File: src/rtl/cross_bar_arbiter_if.sv
// Request/grant bundle between the masters, the commutation block and the
// per-slave round-robin arbiter. The slave modport is the arbiter's view;
// the master modport is the side that drives requests and finish pulses.
interface cross_bar_arbiter_if #(
  parameter int QTY_OF_DEVICES = 4,
  parameter int ADDR_WIDTH     = 32
);

  logic [QTY_OF_DEVICES-1:0]                      master_req;
  logic [QTY_OF_DEVICES-1:0][ADDR_WIDTH-1:0]      master_addr;
  logic [QTY_OF_DEVICES-1:0]                      session_is_finished;
  logic [QTY_OF_DEVICES-1:0][QTY_OF_DEVICES-1:0]  granted_matrix;
  logic [QTY_OF_DEVICES-1:0]                      slave_busy;

  modport master (
    output master_req,
    output master_addr,
    output session_is_finished,
    input  granted_matrix,
    input  slave_busy
  );

  modport slave (
    input  master_req,
    input  master_addr,
    input  session_is_finished,
    output granted_matrix,
    output slave_busy
  );

endinterface

File: src/rtl/cross_bar_arbiter.sv
// Per-slave round-robin arbiter feeding the crossbar commutation block.
// Each slave owns a small IDLE/GRANTED/RELEASE FSM, a one-hot grant register
// and a round-robin pointer. A grant is held for a whole session and dropped
// on that slave's session_is_finished pulse; slaves arbitrate independently.
module cross_bar_arbiter #(
  parameter int QTY_OF_DEVICES = 4,
  parameter int ADDR_WIDTH     = 32,
  parameter int SEL_WIDTH      = $clog2(QTY_OF_DEVICES)
) (
  input  logic             clk,
  input  logic             rst_n,
  cross_bar_arbiter_if.slave bus
);

  localparam int N = QTY_OF_DEVICES;

  typedef enum logic [1:0] {
    IDLE    = 2'd0,
    GRANTED = 2'd1,
    RELEASE = 2'd2
  } state_t;

  typedef logic [N-1:0]         vec_t;
  typedef logic [SEL_WIDTH-1:0] idx_t;

  // Round-robin search: first set request starting just after the pointer,
  // wrapping modulo N, so the last winner gets the lowest priority.
  function automatic vec_t rr_pick(input vec_t req, input idx_t ptr);
    vec_t pick;
    logic found;
    idx_t idx;
    pick  = '0;
    found = 1'b0;
    for (int k = 1; k <= N; k++) begin
      idx = ptr + idx_t'(k);
      if (!found && req[idx]) begin
        pick[idx] = 1'b1;
        found     = 1'b1;
      end
    end
    return pick;
  endfunction

  // Binary index of a one-hot grant vector (zero when the vector is empty).
  function automatic idx_t onehot_index(input vec_t oh);
    idx_t idx;
    idx = '0;
    for (int m = 0; m < N; m++) begin
      if (oh[m]) idx = idx_t'(m);
    end
    return idx;
  endfunction

  vec_t   cand      [N];
  vec_t   pick      [N];
  vec_t   grant_reg [N];
  idx_t   rr_ptr    [N];
  state_t state     [N];
  vec_t   col       [N];

  // The low address bits go on to the selected slave; only the top field is
  // decoded here, so the rest is folded into a deliberately unused sink.
  logic unused_addr_bits;
  assign unused_addr_bits = ^bus.master_addr;

  // Decode each master's target slave from the top address field.
  always_comb begin
    for (int s = 0; s < N; s++) begin
      for (int m = 0; m < N; m++) begin
        cand[s][m] = bus.master_req[m] &&
                     (bus.master_addr[m][ADDR_WIDTH-1 -: SEL_WIDTH] == idx_t'(s));
      end
    end
  end

  // Round-robin winner per slave, consumed only when that slave is IDLE.
  always_comb begin
    for (int s = 0; s < N; s++) begin
      pick[s] = rr_pick(cand[s], rr_ptr[s]);
    end
  end

  // Per-slave session FSM: grant on request, hold until finish, one dead cycle.
  always_ff @(posedge clk or negedge rst_n) begin
    if (!rst_n) begin
      for (int s = 0; s < N; s++) begin
        state[s]     <= IDLE;
        grant_reg[s] <= '0;
        rr_ptr[s]    <= idx_t'(N - 1);
      end
    end else begin
      for (int s = 0; s < N; s++) begin
        case (state[s])
          IDLE: begin
            if (|cand[s]) begin
              grant_reg[s] <= pick[s];
              state[s]     <= GRANTED;
            end else begin
              grant_reg[s] <= '0;
            end
          end
          GRANTED: begin
            if (bus.session_is_finished[s]) begin
              rr_ptr[s]    <= onehot_index(grant_reg[s]);
              grant_reg[s] <= '0;
              state[s]     <= RELEASE;
            end
          end
          RELEASE: begin
            grant_reg[s] <= '0;
            state[s]     <= IDLE;
          end
          default: begin
            grant_reg[s] <= '0;
            state[s]     <= IDLE;
          end
        endcase
      end
    end
  end

  // Mask a row during its finish pulse so the commutation FSM never sees a
  // stale grant; busy reflects the grant register itself.
  always_comb begin
    for (int s = 0; s < N; s++) begin
      bus.granted_matrix[s] = grant_reg[s] & {N{~bus.session_is_finished[s]}};
      bus.slave_busy[s]     = |grant_reg[s];
    end
  end

  // Column view of the grant matrix: col[m] bit s = master m owns slave s.
  always_comb begin
    for (int m = 0; m < N; m++) begin
      for (int s = 0; s < N; s++) begin
        col[m][s] = bus.granted_matrix[s][m];
      end
    end
  end

  for (genvar g = 0; g < N; g++) begin : g_onehot_checks
    a_row_onehot0: assert property (@(posedge clk) disable iff (!rst_n)
      $onehot0(bus.granted_matrix[g]));
    a_col_onehot0: assert property (@(posedge clk) disable iff (!rst_n)
      $onehot0(col[g]));
  end

endmodule

File: src/flat_wrapper.sv
// flat-port wrapper written by rule: the top's interface ports become plain ports
module cross_bar_arbiter_flat 
#(
  parameter int QTY_OF_DEVICES = 4,
  parameter int ADDR_WIDTH     = 32,
  parameter int SEL_WIDTH      = $clog2(QTY_OF_DEVICES)
)
  (clk, rst_n, bus_master_req, bus_master_addr, bus_session_is_finished, bus_granted_matrix, bus_slave_busy);
  cross_bar_arbiter_if #(.QTY_OF_DEVICES(QTY_OF_DEVICES), .ADDR_WIDTH(ADDR_WIDTH)) bus_i ();
  input  logic clk;
  input  logic rst_n;
  input wire logic [$bits(bus_i.master_req)-1:0] bus_master_req;
  input wire logic [$bits(bus_i.master_addr)-1:0] bus_master_addr;
  input wire logic [$bits(bus_i.session_is_finished)-1:0] bus_session_is_finished;
  output wire logic [$bits(bus_i.granted_matrix)-1:0] bus_granted_matrix;
  output wire logic [$bits(bus_i.slave_busy)-1:0] bus_slave_busy;
  assign bus_i.master_req = bus_master_req;
  assign bus_i.master_addr = bus_master_addr;
  assign bus_i.session_is_finished = bus_session_is_finished;
  assign bus_granted_matrix = bus_i.granted_matrix;
  assign bus_slave_busy = bus_i.slave_busy;
  cross_bar_arbiter #(.QTY_OF_DEVICES(QTY_OF_DEVICES), .ADDR_WIDTH(ADDR_WIDTH), .SEL_WIDTH(SEL_WIDTH)) u_core (.clk(clk), .rst_n(rst_n), .bus(bus_i));
endmodule
File: config.mk
export PLATFORM = asap7
export DESIGN_NAME = cross_bar_arbiter_flat
export DESIGN_NICKNAME = d
export VERILOG_FILES = /design/src/rtl/cross_bar_arbiter_if.sv /design/src/rtl/cross_bar_arbiter.sv /design/src/flat_wrapper.sv
export SDC_FILE = /design/constraint.sdc
export NUM_CORES = 1
export LEC_CHECK = 0
export ABC_AREA = 1
export BUFFER_PORTS_ARGS = -buffer_cell BUFx2_ASAP7_75t_R
export CORE_ASPECT_RATIO = 0.9
export CORE_MARGIN = 1
export CORE_UTILIZATION = 52
export CORNER = WC
export DETAILED_ROUTE_END_ITERATION = 12
export PLACE_DENSITY_LB_ADDON = 0.05
export SLEW_MARGIN = 20
export SYNTH_ARGS = -nofsm -noshare
export SYNTH_HDL_FRONTEND = slang
export SYNTH_SLANG_ARGS = --single-unit
File: constraint.sdc
# times in ps, capacitances in fF
create_clock -name clk -period 480 [get_ports clk]
set_clock_uncertainty 10 [all_clocks]
set_input_delay 96 -clock clk [delete_from_list [all_inputs] [get_ports clk]]
set_output_delay 96 -clock clk [all_outputs]
set_load 5 [all_outputs]
After elaboration in Yosys (flattened, before gate mapping):

Cells that the tools add are included.

* flip-flop bits (word level): 32
* input port bits: 138
* output and inout bits: 20
* logic and storage cells: 308

* $add $sub $neg: 12
* $lt $le $gt $ge: 32
* eq/ne operators: 24
* muxes and demuxes: 128
* bitwise gates (word level): 20
* reduce and logical (&&, ||, !) cells: 80

Operators with widths (number)
* 4-bit two-way mux: 24
* 2-bit by 3-bit < comparator with 1-bit output, second input constant: 16
* 1-bit two-way mux: 48
* 4-bit bitwise OR: 12
* 1-bit logical AND: 44
* 1-bit binary-select mux with 2-bit select: 16
* 1-bit demux with 2-bit select: 16
* 2-bit by 1-bit greater-or-equal comparator with 1-bit output, second input constant: 16
* 2-bit two-way mux: 16
* 4-bit one-hot mux with 2 select lines: 4
* 4-bit OR reduction: 8
* 2-bit adder, second input constant: 8
* 4-bit bitwise AND: 4
* 2-bit by 1-bit == test with 1-bit output, second input constant: 8
* 2-bit == test, second input constant: 8
* 2-bit zero test: 8
* 2-bit one-hot mux with 2 select lines: 4
* 2-bit AND reduction: 8
* 1-bit zero test: 12
* 2-bit by 1-bit adder with 2-bit output, second input constant: 4
* 2-bit by 1-bit inequality test with 1-bit output, second input constant: 4
* 2-bit inequality test, second input constant: 4
* 1-bit inverter: 4

Longest topological paths before layout:

Gate-level depths: netlist (run 1).

* depth in word-level cells: 16
* mapped depth: 11
* mapped depth without buffers: 11

Least setup slack after synthesis (run 1):

Ideal clock, no wire load.

* path kind: reg2reg
* from: register u_core.rr_ptr[5] (netlist bit)
* to: register u_core.grant_reg[9] (netlist bit)
* library setup time: 37.7 ps
* arrival time: 391.7 ps
* data required time: 432.3 ps
* setup slack: 40.6 ps
* stages on the path, launching flop included: 10
* path buffers: 0
* clock period less this slack: 439.4 ps
* path through: DFFASRHQNx1 -> INVx2 -> NAND2x2 -> NAND2x1 -> NAND2x1 -> OAI21x1 -> NAND2x1 -> OAI21x1 -> NOR3x1 -> OAI21x1

* longest elaborated chain between the ends: 15
* elaborated cells on any way between the ends: 49
* classes of those cells: 3 x add/sub; 8 x order compare; 25 x mux; 3 x bitwise; 10 x reduce/logical

Ends and longest elaborated chain
* from (decl): RTL line cross_bar_arbiter.sv:57 `idx_t rr_ptr [N];`
* from (signal, indexed assignment): RTL line cross_bar_arbiter.sv:89 `rr_ptr[s] <= idx_t'(N - 1);`
* from (signal, indexed assignment): RTL line cross_bar_arbiter.sv:104 `rr_ptr[s] <= onehot_index(grant_reg[s]);`
* parallel branches: the longest is 12 deep, another holds 2-bit by 3-bit < comparator with 1-bit output
* 4-bit two-way mux (*): RTL line cross_bar_arbiter.sv:36 `if (!found && req[idx]) begin`
* 4-bit two-way mux (*): RTL line cross_bar_arbiter.sv:95 `if (|cand[s]) begin`
* 4-bit one-hot mux with 2 select lines (*): RTL line cross_bar_arbiter.sv:93 `case (state[s])`
* to (signal, indexed assignment): RTL line cross_bar_arbiter.sv:96 `grant_reg[s] <= pick[s];`
* to (decl): RTL line cross_bar_arbiter.sv:56 `vec_t grant_reg [N];`

Mark *: on every way between the ends. The select of a mux whose other input is x is not followed.
A chain may end at the register's enable or synchronous reset.

Final worst setup path (run 1):

* from: register u_core.rr_ptr[2] (netlist bit)
* to: register u_core.grant_reg[7] (netlist bit)

Same word-level chain as after synthesis.

==> results of run 1 <==
-- per-layer routing --
| layer | GRT usage, % | vias up | routed length (um) |
|---|---|---|---|
| M1 | - | 1558 | - |
| M4 | 1.58 | 33 | 61 |
| M2 | 20.5 | 2097 | 420 |
| M3 | 16.0 | 137 | 449 |
| M5 | 2.21 | 0 | 31 |
| M7 | 0 | - | 0 |
| M6 | 0 | 0 | 0 |
-- power groups by stage --
stage / sequential [mW] / clock, mW / combinational, mW
after floorplan: 0.0989 / 0 / 0.444
after global placement: 0.103 / 0 / 0.493
after detailed placement: 0.103 / 0 / 0.498
after CTS: 0.102 / 0.0568 / 0.499
after global routing: 0.101 / 0.0587 / 0.528
final: 0.0997 / 0.0560 / 0.501
-- path summary, 6_finish.rpt --
kind                                        endpoint  slack (ps)  cells after the start
worst max-delay path             u_core.grant_reg[7]          27                     11
worst min-delay path             u_core.grant_reg[1]          32                      1
worst max register to register   u_core.grant_reg[7]          27                     11
worst min register to register       u_core.state[5]         103                      2
max in group asynchronous       u_core.grant_reg[15]         295                      2
min in group clk                     u_core.state[3]          56                      2
-- synthesized netlist by cell type (2+ instances only) --
master / count
OAI21x1_ASAP7_75t_R: 61
NAND2x1_ASAP7_75t_R: 56
INVx1_ASAP7_75t_R: 49
NOR2x1_ASAP7_75t_R: 41
AOI21x1_ASAP7_75t_R: 33
DFFASRHQNx1_ASAP7_75t_R: 32
NOR3x1_ASAP7_75t_R: 21
AND3x1_ASAP7_75t_R: 20
NAND2x2_ASAP7_75t_R: 20
AO21x1_ASAP7_75t_R: 19
NOR2x2_ASAP7_75t_R: 11
INVx2_ASAP7_75t_R: 9
NAND3x1_ASAP7_75t_R: 9
AND2x2_ASAP7_75t_R: 8
BUFx2_ASAP7_75t_R: 8
INVx3_ASAP7_75t_R: 5
OR4x1_ASAP7_75t_R: 5
OA21x2_ASAP7_75t_R: 4
OR3x1_ASAP7_75t_R: 4
AND2x4_ASAP7_75t_R: 3
BUFx12f_ASAP7_75t_R: 3
BUFx6f_ASAP7_75t_R: 3
AO221x1_ASAP7_75t_R: 2
AO32x1_ASAP7_75t_R: 2
AOI22x1_ASAP7_75t_R: 2
BUFx3_ASAP7_75t_R: 2
BUFx4f_ASAP7_75t_R: 2
INVx8_ASAP7_75t_R: 2
-- area by class of cell --
class	count	area share (%)
Tie cell	32	2.32
Tap cell	70	3.38
Timing Repair Buffer	62	8.13
Clock buffer	8	1.81
Inverter	65	5.50
Sequential cell	32	20.1
Multi-Input combinational cell	322	58.8
-- layout by cell type (no fill, tap or decap), drive strengths merged, types with 4 or more instances in the layout --
cell type	count
TIEHI	32
NAND2	76
OR3	4
NOR2	52
OA21	4
BUF	70
AOI21	33
OR4	5
AND3	20
AO21	19
AND2	11
NAND3	9
NOR3	21
OAI21	61
DFFASRHQN	32
INV	65
-- cells by family (layout without fill, tap and decap cells) --
logic type             Yosys count  count (layout)  share of synthesized area, %
buffers and inverters           84             135                          10.8
AOI/OAI and AO/OA              123             123                          25.9
DFF                             32              32                          22.7
other                            1              32                        0.0819
and+or+nand+nor                199             199                          40.5
-- what timing repair did --
action,in CTS,in global routing
hold buffers,0,0
endpoints found under the setup margin,0,4
setup buffers,0,1
resized for setup,0,0
==> results.py, run 1 <==
metrics = {
    "drt": {
        "drt-total-wl_um": 962,
        "remaining_design_rule_violation_count": 0,
        "via_count": 3825,
        "antenna_violating_nets_left": 0,
        "viasPerCell": 6.47,
        "wire_per_inst_um": 1.63,
        "firstDrtPassIters": 4,
        "detailedRoute.firstIterationViolations": 54,
    },
    "critical_path": {
        "crit_path_max_incr_delay_ps": 97,
        "slowest_stage": "DFFASRHQNx1_ASAP7_75t_R",
        "setup.worst_path.end_class": "flop",
        "setup.worst_path.start": "u_core.rr_ptr[2]",
        "worstPathCellList": "BUFx6f > AND2x4 > NOR2x2 > INVx2 > AOI21x1 > NOR2x2 > NOR2x1 > AOI21x1 > NAND2x1 > OAI21x1 > NAND2x2",
        "critical_path_buf_inv_count": 2,
        "critPathTopFamily": "simple AND/OR/NAND/NOR gates",
        "critPathMaxFanout": 10,
        "worstPathArrival_ps": 499,
        "required_ps": 526,
        "crit_path_start_kind": "flop",
        "worstReg2RegStart": "u_core.rr_ptr[2]",
        "timing_worst_setup_path_type": "reg2reg",
    },
    "cells_and_area": {
        "fillerInstances": 616,
        "fin_area_um2": 60.4,
        "finalCoreUtilization_pct": 60.1,
        "layoutNonFillerInstCount": 591,
        "fin_nets": 658,
        "syn2layout_area_growth_pct": 13.1,
        "diodes": 0,
        "largest_register_ff_count": 16,
        "area_used_by_multi_input_combinational_logic_um2": 35.5,
        "drive_above_1_share_pct": 25.5,
        "total_area_of_sequential_cells_um2": 12.1,
    },
    "yosys": {
        "top_flip_flop_cell_by_instance_count_after_synthesis": "DFFASRHQNx1_ASAP7_75t_R",
        "synthesis.area_um2": 53.4,
        "synth_async_sr_flop_share_pct": 100,
        "synthCells": 439,
        "synth.area.top_cells": "DFFASRHQNx1_ASAP7_75t_R 23%, OAI21x1_ASAP7_75t_R 13%, NAND2x1_ASAP7_75t_R 9.2%, AOI21x1_ASAP7_75t_R 7.2%, NOR2x1_ASAP7_75t_R 6.7%",
        "yosysUniqueCellTypes": 31,
        "number_of_flip_flops_and_latches_in_the_synthesized_netlist": 32,
        "synth_top_area_cell": "DFFASRHQNx1_ASAP7_75t_R",
        "synth.top_cell.area_share_pct": 22.7,
        "synth.yosys.warnings": 1,
        "synth.yosys.seq_area_share_pct": 22.7,
        "synthesis.area_per_instance_um2": 0.122,
    },
    "global_route": {
        "grt_pass1_vias": 3622,
        "largest_net_degree_at_the_start_of_global_routing": 25,
        "grt.overflow.total": 0,
        "grt_pass1_wl_um": 1640,
        "global_route_usage_over_all_layers_pct": 8.26,
    },
    "worst_hold_path": {
        "timing.hold.worst.class": "in2async",
    },
    "die": {
        "die-area_um2": 147,
        "die_w_um": 12.7,
        "top_level_ports": 158,
        "initial_cell_density_of_the_core_pct": 53.1,
        "rows": 35,
        "overall_die_height_um": 11.6,
        "core_area_um2": 101,
    },
    "placement": {
        "placed_area_um2": 59.2,
        "dp_slack_ps": 8.01,
        "io_buffers": 37,
        "detailedPlacementHpwl_um": 809,
        "gpl.final_weighted_congestion": 0.542,
        "dp.cells": 582,
    },
    "clocking": {
        "worst_setup_hold_path_clk_slew_ps": 33,
        "clock_tree.htree_level_count": 2,
        "clock_path_buffers": 2,
        "tritoncts_clock_tree": "done",
        "insertion_delay_ps": 79,
        "cts_inserted_buffers": 5,
        "clk_root_buffer_cell": "BUFx4_ASAP7_75t_R",
        "clock_sink_count": 32,
    },
    "pwr": {
        "switching_power_uw": 362,
        "pwr-share-clk_pct": 8.5,
        "pwr_density_cell_nw_per_um2": 10900,
        "sequential_group_share_of_total_power_pct": 15.2,
        "internal-power_uw": 294,
        "p_leak_nw": 619,
        "power_frac_comb_pct": 76.3,
        "sw_frac_of_total_pct": 55.2,
        "post-layout-total-power_uw": 656,
        "irDropWorstVdd_v": 0.00466,
    },
    "timing": {
        "whs_ps": 32.2,
        "setup_violations": 0,
        "tightest_slew_ps": 182,
        "final.period_utilization_pct": 94.4,
        "post-route-min-period_ps": 453,
        "sum_of_negative_setup_slack_ps": 0,
        "report.final.hold_viol_count": 0,
        "slew_hr_pct": 43.1,
        "rsz0062_at_grt": "no",
        "fmaxAchievable_ghz": 2.21,
        "drv_slew": 0,
        "fin_ws_ps": 26.8,
    },
    "status": {
        "run_status": "finished, final reports clean",
    },
    "run": {
        "drv_cap": 0,
    },
}
(Power assumes the default switching activity.)
==> run 2, diff against run 1 <==
- PLACE_DENSITY: not set -> 0.84
- PLACE_DENSITY_LB_ADDON: 0.05 -> not set
==> run 2 against run 1 <==
Effect of this change: sequential share of layout area grew 0.18 points; count of clock-buffer cells in the layout shrank 1; cell count shrank 1.0%; total power shrank 1.7%; global-route usage shrank 0.096 points; via count shrank 0.39%; non-clock buffer count shrank 6; flip-flop and latch count is the same; cell area shrank 0.89%; largest cell class unchanged; largest power group unchanged.
==> results.py, run 2 (synthesis gave the netlist of run 1 again) <==
metrics = {
    "status": {
        "run_status": "finished, final reports clean",
    },
    "timing": {
        "tightest_slew_ps": 196,
        "sum_of_negative_setup_slack_ps": 0,
        "rsz0062_at_grt": "no",
        "drv_slew": 0,
        "final.period_utilization_pct": 95.8,
        "whs_ps": 36.4,
        "fin_ws_ps": 20.0,
        "post-route-min-period_ps": 460,
        "fmaxAchievable_ghz": 2.17,
        "slew_hr_pct": 38.8,
        "setup_violations": 0,
        "report.final.hold_viol_count": 0,
    },
    "global_route": {
        "global_route_usage_over_all_layers_pct": 8.16,
        "grt_pass1_wl_um": 1630,
        "grt.overflow.total": 0,
        "largest_net_degree_at_the_start_of_global_routing": 25,
        "grt_pass1_vias": 3699,
    },
    "critical_path": {
        "worstPathArrival_ps": 501,
        "timing_worst_setup_path_type": "reg2reg",
        "crit_path_start_kind": "flop",
        "required_ps": 521,
        "critPathMaxFanout": 9,
        "worstPathCellList": "BUFx6f > AND2x4 > NOR2x2 > INVx2 > AOI21x1 > NOR2x2 > NOR2x2 > AND3x1 > OAI21x1 > NAND2x2",
        "setup.worst_path.end_class": "flop",
        "crit_path_max_incr_delay_ps": 98,
        "slowest_stage": "DFFASRHQNx1_ASAP7_75t_R",
        "crit_path_frequent_cell": "NOR2x2_ASAP7_75t_R",
    },
    "clocking": {
        "worst_setup_hold_path_clk_slew_ps": 34,
        "tritoncts_clock_tree": "done",
        "clk_root_buffer_cell": "BUFx4_ASAP7_75t_R",
        "clock_sink_count": 32,
        "clock_tree.htree_level_count": 2,
        "cts_post_setup_buffers_inserted": 0,
        "cts_inserted_buffers": 5,
        "clock_path_buffers": 2,
        "insertion_delay_ps": 80,
    },
    "die": {
        "initial_cell_density_of_the_core_pct": 53.1,
        "die-area_um2": 147,
        "rows": 35,
        "overall_die_height_um": 11.6,
        "core_area_um2": 101,
        "top_level_ports": 158,
        "die_w_um": 12.7,
    },
    "cells_and_area": {
        "largest_register_ff_count": 16,
        "mostFrequentLayoutCell": "OAI21x1_ASAP7_75t_R",
        "fillerInstances": 542,
        "syn2layout_area_growth_pct": 12.1,
        "diodes": 0,
        "drive_above_1_share_pct": 24.7,
        "most-common-layout-cells": "61 x OAI21x1_ASAP7_75t_R, 56 x NAND2x1_ASAP7_75t_R, 50 x BUFx2_ASAP7_75t_R, 49 x INVx1_ASAP7_75t_R, 41 x NOR2x1_ASAP7_75t_R",
        "finalCoreUtilization_pct": 59.6,
        "fin_nets": 652,
    },
    "drt": {
        "m4RoutedLength_um": 77,
        "detailroute.wirelength.m3_um": 469,
        "viasPerCell": 6.51,
        "firstDrtPassIters": 4,
        "detailedRoute.firstIterationViolations": 105,
        "via_count": 3810,
        "remaining_design_rule_violation_count": 0,
        "drt-total-wl_um": 919,
        "wire_per_inst_um": 1.57,
        "antenna_violating_nets_left": 0,
        "detail_route.wirelength.m2_um": 350,
    },
    "run": {
        "drv_cap": 0,
    },
    "pwr": {
        "p_leak_nw": 607,
        "irDropWorstVdd_v": 0.00442,
        "pwr_density_cell_nw_per_um2": 10800,
    },
    "placement": {
        "io_buffers": 37,
        "gpl.final_weighted_congestion": 0.559,
        "dp_slack_ps": 7.93,
        "detailedPlacementHpwl_um": 791,
    },
    "worst_hold_path": {
        "timing.hold.worst.class": "in2async",
    },
}
-- run 2: cell count changes in the layout (fill, tap and decap cells not counted), sizes merged --
cell / delta
BUF: -7
INV: +1
-- run 2: metal layers --
layer,share of wire (%),GRT usage (%),up-vias
M7,0,0,-
M6,0,0,0
M5,2.4,2.07,0
M4,8.4,1.92,22
M3,51,17.0,177
M2,38,18.5,2065
M1,-,-,1546
-- run 2: critical path, delay by kind of cell, from the launching register on --
family                 cells  cell delay [ps]
DFF                        1               98
and+or+nand+nor            6              200
buffers and inverters      2               65
AOI/OAI and AO/OA          2               51
-- run 2: power breakdown --
| group | switching [mW] | internal (mW) | leakage [nW] | total, mW |
|---|---|---|---|---|
| clock network | 0.0226 | 0.0294 | 18.5 | 0.0520 |
| registers | 0.0188 | 0.0813 | 65.1 | 0.100 |
| logic | 0.320 | 0.172 | 524 | 0.493 |
-- run 2: final cells by class --
| cell class | instances | area (um2) | share of cell area (%) |
|---|---|---|---|
| Clock buffer | 7 | 0.919 | 1.53 |
| Sequential cell | 32 | 12.1 | 20.3 |
| Clock inverter | 1 | 0.102 | 0.170 |
| Multi-Input combinational cell | 322 | 35.5 | 59.3 |
| Tie cell | 32 | 1.40 | 2.34 |
| Tap cell | 70 | 2.04 | 3.41 |
| Inverter | 65 | 3.34 | 5.58 |
| Timing Repair Buffer | 56 | 4.43 | 7.40 |
-- run 2: final timing paths --
path,endpoint,cells past startpoint,startpoint,slack [ps]
max,u_core.grant_reg[12],10,u_core.rr_ptr[6],20
min,u_core.grant_reg[12],1,rst_n,36
max reg2reg,u_core.grant_reg[12],10,u_core.rr_ptr[6],20
min reg2reg,u_core.state[5],2,u_core.state[4],106
max in group asynchronous,u_core.grant_reg[15],2,rst_n,298
min in group clk,u_core.state[1],2,bus_session_is_finished[3],55
-- run 2: per-stage QoR --
stage          total power [mW]  cell area (um2)  instances
2_1_floorplan             0.543             54.8        470
3_3_place_gp              0.586             58.8        577
6_report                  0.645             59.9        585
5_1_grt                   0.676             59.9        585
3_5_place_dp              0.595             58.8        577
4_1_cts                   0.648             59.9        585
-- run 2: repair_timing --
| action | in CTS | in global routing |
|---|---|---|
| resized for setup | 0 | 1 |
| hold buffers | 0 | 0 |
| endpoints found under the setup margin | 0 | 1 |
==> run 3, diff against run 2 <==
- CORE_UTILIZATION: 52 -> 35
- PLACE_DENSITY: 0.84 -> not set
- PLACE_DENSITY_LB_ADDON: not set -> 0.1
==> run 3 against run 2 <==
Effect of this change: core utilization fell by 19 points; flip-flop and latch count did not move; worst hold slack gained 6.4 ps; total power shrank 1.5%; sequential power hardly changed; die area is 40% higher; cell area is 0.90% higher; count of clock-buffer cells in the layout shrank 2; wire length rose by 10%; worst setup slack worse by 0.83 ps; critical path type unchanged; highest routed layer unchanged.
==> results.py, run 3 (synthesis gave the netlist of run 1 again) <==
metrics = {
    "status": {
        "run_status": "finished, final reports clean",
    },
    "cells_and_area": {
        "largest_register_ff_count": 16,
        "most-common-layout-cells": "61 x OAI21x1_ASAP7_75t_R, 56 x NAND2x1_ASAP7_75t_R, 53 x BUFx2_ASAP7_75t_R, 49 x INVx1_ASAP7_75t_R, 40 x NOR2x1_ASAP7_75t_R",
        "fin_nets": 659,
        "diodes": 0,
        "layoutNonFillerInstCount": 605,
        "fin_area_um2": 60.4,
        "syn2layout_area_growth_pct": 13.1,
        "drive_above_1_share_pct": 25.4,
        "fillerInstances": 796,
        "mostFrequentLayoutCell": "OAI21x1_ASAP7_75t_R",
    },
    "pwr": {
        "internal-power_uw": 275,
        "irDropWorstVdd_v": 0.00311,
        "switching_power_uw": 361,
        "p_leak_nw": 610,
        "post-layout-total-power_uw": 636,
        "pwr_density_cell_nw_per_um2": 10500,
        "power_frac_comb_pct": 78.7,
        "pwr-share-clk_pct": 5.4,
        "sw_frac_of_total_pct": 56.7,
        "sequential_group_share_of_total_power_pct": 16.0,
    },
    "critical_path": {
        "crit_path_start_kind": "flop",
        "required_ps": 524,
        "timing_worst_setup_path_type": "reg2reg",
        "critPathMaxFanout": 8,
        "setup.worst_path.end_class": "flop",
        "worstPathArrival_ps": 505,
        "ff2ff_setup_slack_ps": 19,
    },
    "die": {
        "top_level_ports": 158,
        "initial_cell_density_of_the_core_pct": 35.5,
        "die_w_um": 15.0,
        "core_area_um2": 150,
        "die-area_um2": 206,
        "overall_die_height_um": 13.7,
        "rows": 43,
    },
    "drt": {
        "detailroute.wirelength.m3_um": 500,
        "m4RoutedLength_um": 48,
        "via_count": 3725,
        "drt-total-wl_um": 1010,
        "remaining_design_rule_violation_count": 0,
        "detail_route.wirelength.m2_um": 432,
        "wire_per_inst_um": 1.67,
        "detailedRoute.firstIterationViolations": 59,
        "firstDrtPassIters": 2,
        "viasPerCell": 6.16,
        "antenna_violating_nets_left": 0,
    },
    "placement": {
        "dp.cells": 594,
        "detailedPlacementHpwl_um": 839,
        "io_buffers": 37,
        "gpl.final_weighted_congestion": 0.542,
        "placed_area_um2": 59.3,
    },
    "timing": {
        "setup_violations": 0,
        "sum_of_negative_setup_slack_ps": 0,
        "fmaxAchievable_ghz": 2.17,
        "tightest_slew_ps": 212,
        "report.final.hold_viol_count": 0,
        "post-route-min-period_ps": 461,
        "final.period_utilization_pct": 96.0,
        "slew_hr_pct": 33.7,
        "drv_slew": 0,
    },
    "global_route": {
        "grt_pass1_vias": 3624,
        "grt.overflow.total": 0,
        "largest_net_degree_at_the_start_of_global_routing": 28,
        "global_route_usage_over_all_layers_pct": 6.33,
        "grt_pass1_wl_um": 1710,
    },
    "clocking": {
        "clk_root_buffer_cell": "BUFx4_ASAP7_75t_R",
        "worst_setup_hold_path_clk_slew_ps": 28,
        "insertion_delay_ps": 79,
        "clock_sink_count": 32,
        "clock_tree.htree_level_count": 2,
        "tritoncts_clock_tree": "done",
        "clock_path_buffers": 2,
        "cts_hold_buffers": 0,
        "cts_inserted_buffers": 5,
    },
    "run": {
        "drv_cap": 0,
    },
    "worst_hold_path": {
        "timing.hold.worst.class": "in2async",
    },
}
-- run 3: changes by cell type in the layout (fill, tap and decap cells not counted), sizes merged --
cell	change
INV	-1
BUF	+5
-- run 3: final cells by class --
class	instances	area (um2)	share of cell area [%]
multi-input combinational	322	35.6	58.9
sequential	32	12.1	20.1
timing repair buffer	63	4.97	8.23
inverter	65	3.32	5.50
tap	86	2.51	4.15
tie	32	1.40	2.32
clock buffer	5	0.510	0.845
-- run 3: final timing paths --
kind	start	to	cells after the start
setup / recovery	u_core.rr_ptr[2]	u_core.grant_reg[7]	8
hold / removal	rst_n	u_core.grant_reg[7]	1
setup reg to reg	u_core.rr_ptr[2]	u_core.grant_reg[7]	8
hold reg to reg	u_core.state[0]	u_core.state[1]	2
max in group asynchronous	rst_n	u_core.grant_reg[15]	2
min in group clk	bus_session_is_finished[1]	u_core.state[5]	2
-- run 3: through the flow --
stage	setup slack, ps	utilization (%)	hold WS (ps)
2_1_floorplan	40.6	-	43.2
3_5_place_dp	-0.0962	39.4	106
6_report	19.2	40.1	42.8
3_3_place_gp	2.73	39.4	101
5_1_grt	-1.44	40.1	45.4
4_1_cts	1.22	39.8	45.4
-- run 3: critical path: stages (launching register included) --
cell,delay (ps)
DFFASRHQNx1_ASAP7_75t_R,133
BUFx3_ASAP7_75t_R,64
OAI21x1_ASAP7_75t_R,30
AOI21x1_ASAP7_75t_R,32
NOR2x2_ASAP7_75t_R,30
NOR2x2_ASAP7_75t_R,41
AND3x1_ASAP7_75t_R,52
OAI21x1_ASAP7_75t_R,22
NAND2x2_ASAP7_75t_R,17
-- run 3: what timing repair did --
| item | 4_1_cts | 5_1_grt |
|---|---|---|
| endpoints found under the setup margin | 0 | 8 |
| gates resized for setup | 0 | 1 |
| setup buffers | 0 | 6 |
-- run 3: metal layers --
layer / vias to the layer above / GRT usage, % / share of wire [%]
M7: - / 0 / 0
M2: 2040 / 15.0 / 43
M3: 101 / 12.3 / 49
M4: 27 / 1.68 / 4.7
M1: 1557 / - / -
M6: 0 / 0 / 0
M5: 0 / 1.95 / 3.0
-- run 3: power by group through the flow --
stage	combinational (mW)	clock [mW]	sequential (mW)
5_1_grt	0.530	0.0375	0.103
4_1_cts	0.496	0.0353	0.104
2_1_floorplan	0.444	0	0.0989
3_3_place_gp	0.492	0	0.105
6_report	0.500	0.0343	0.101
3_5_place_dp	0.495	0	0.105
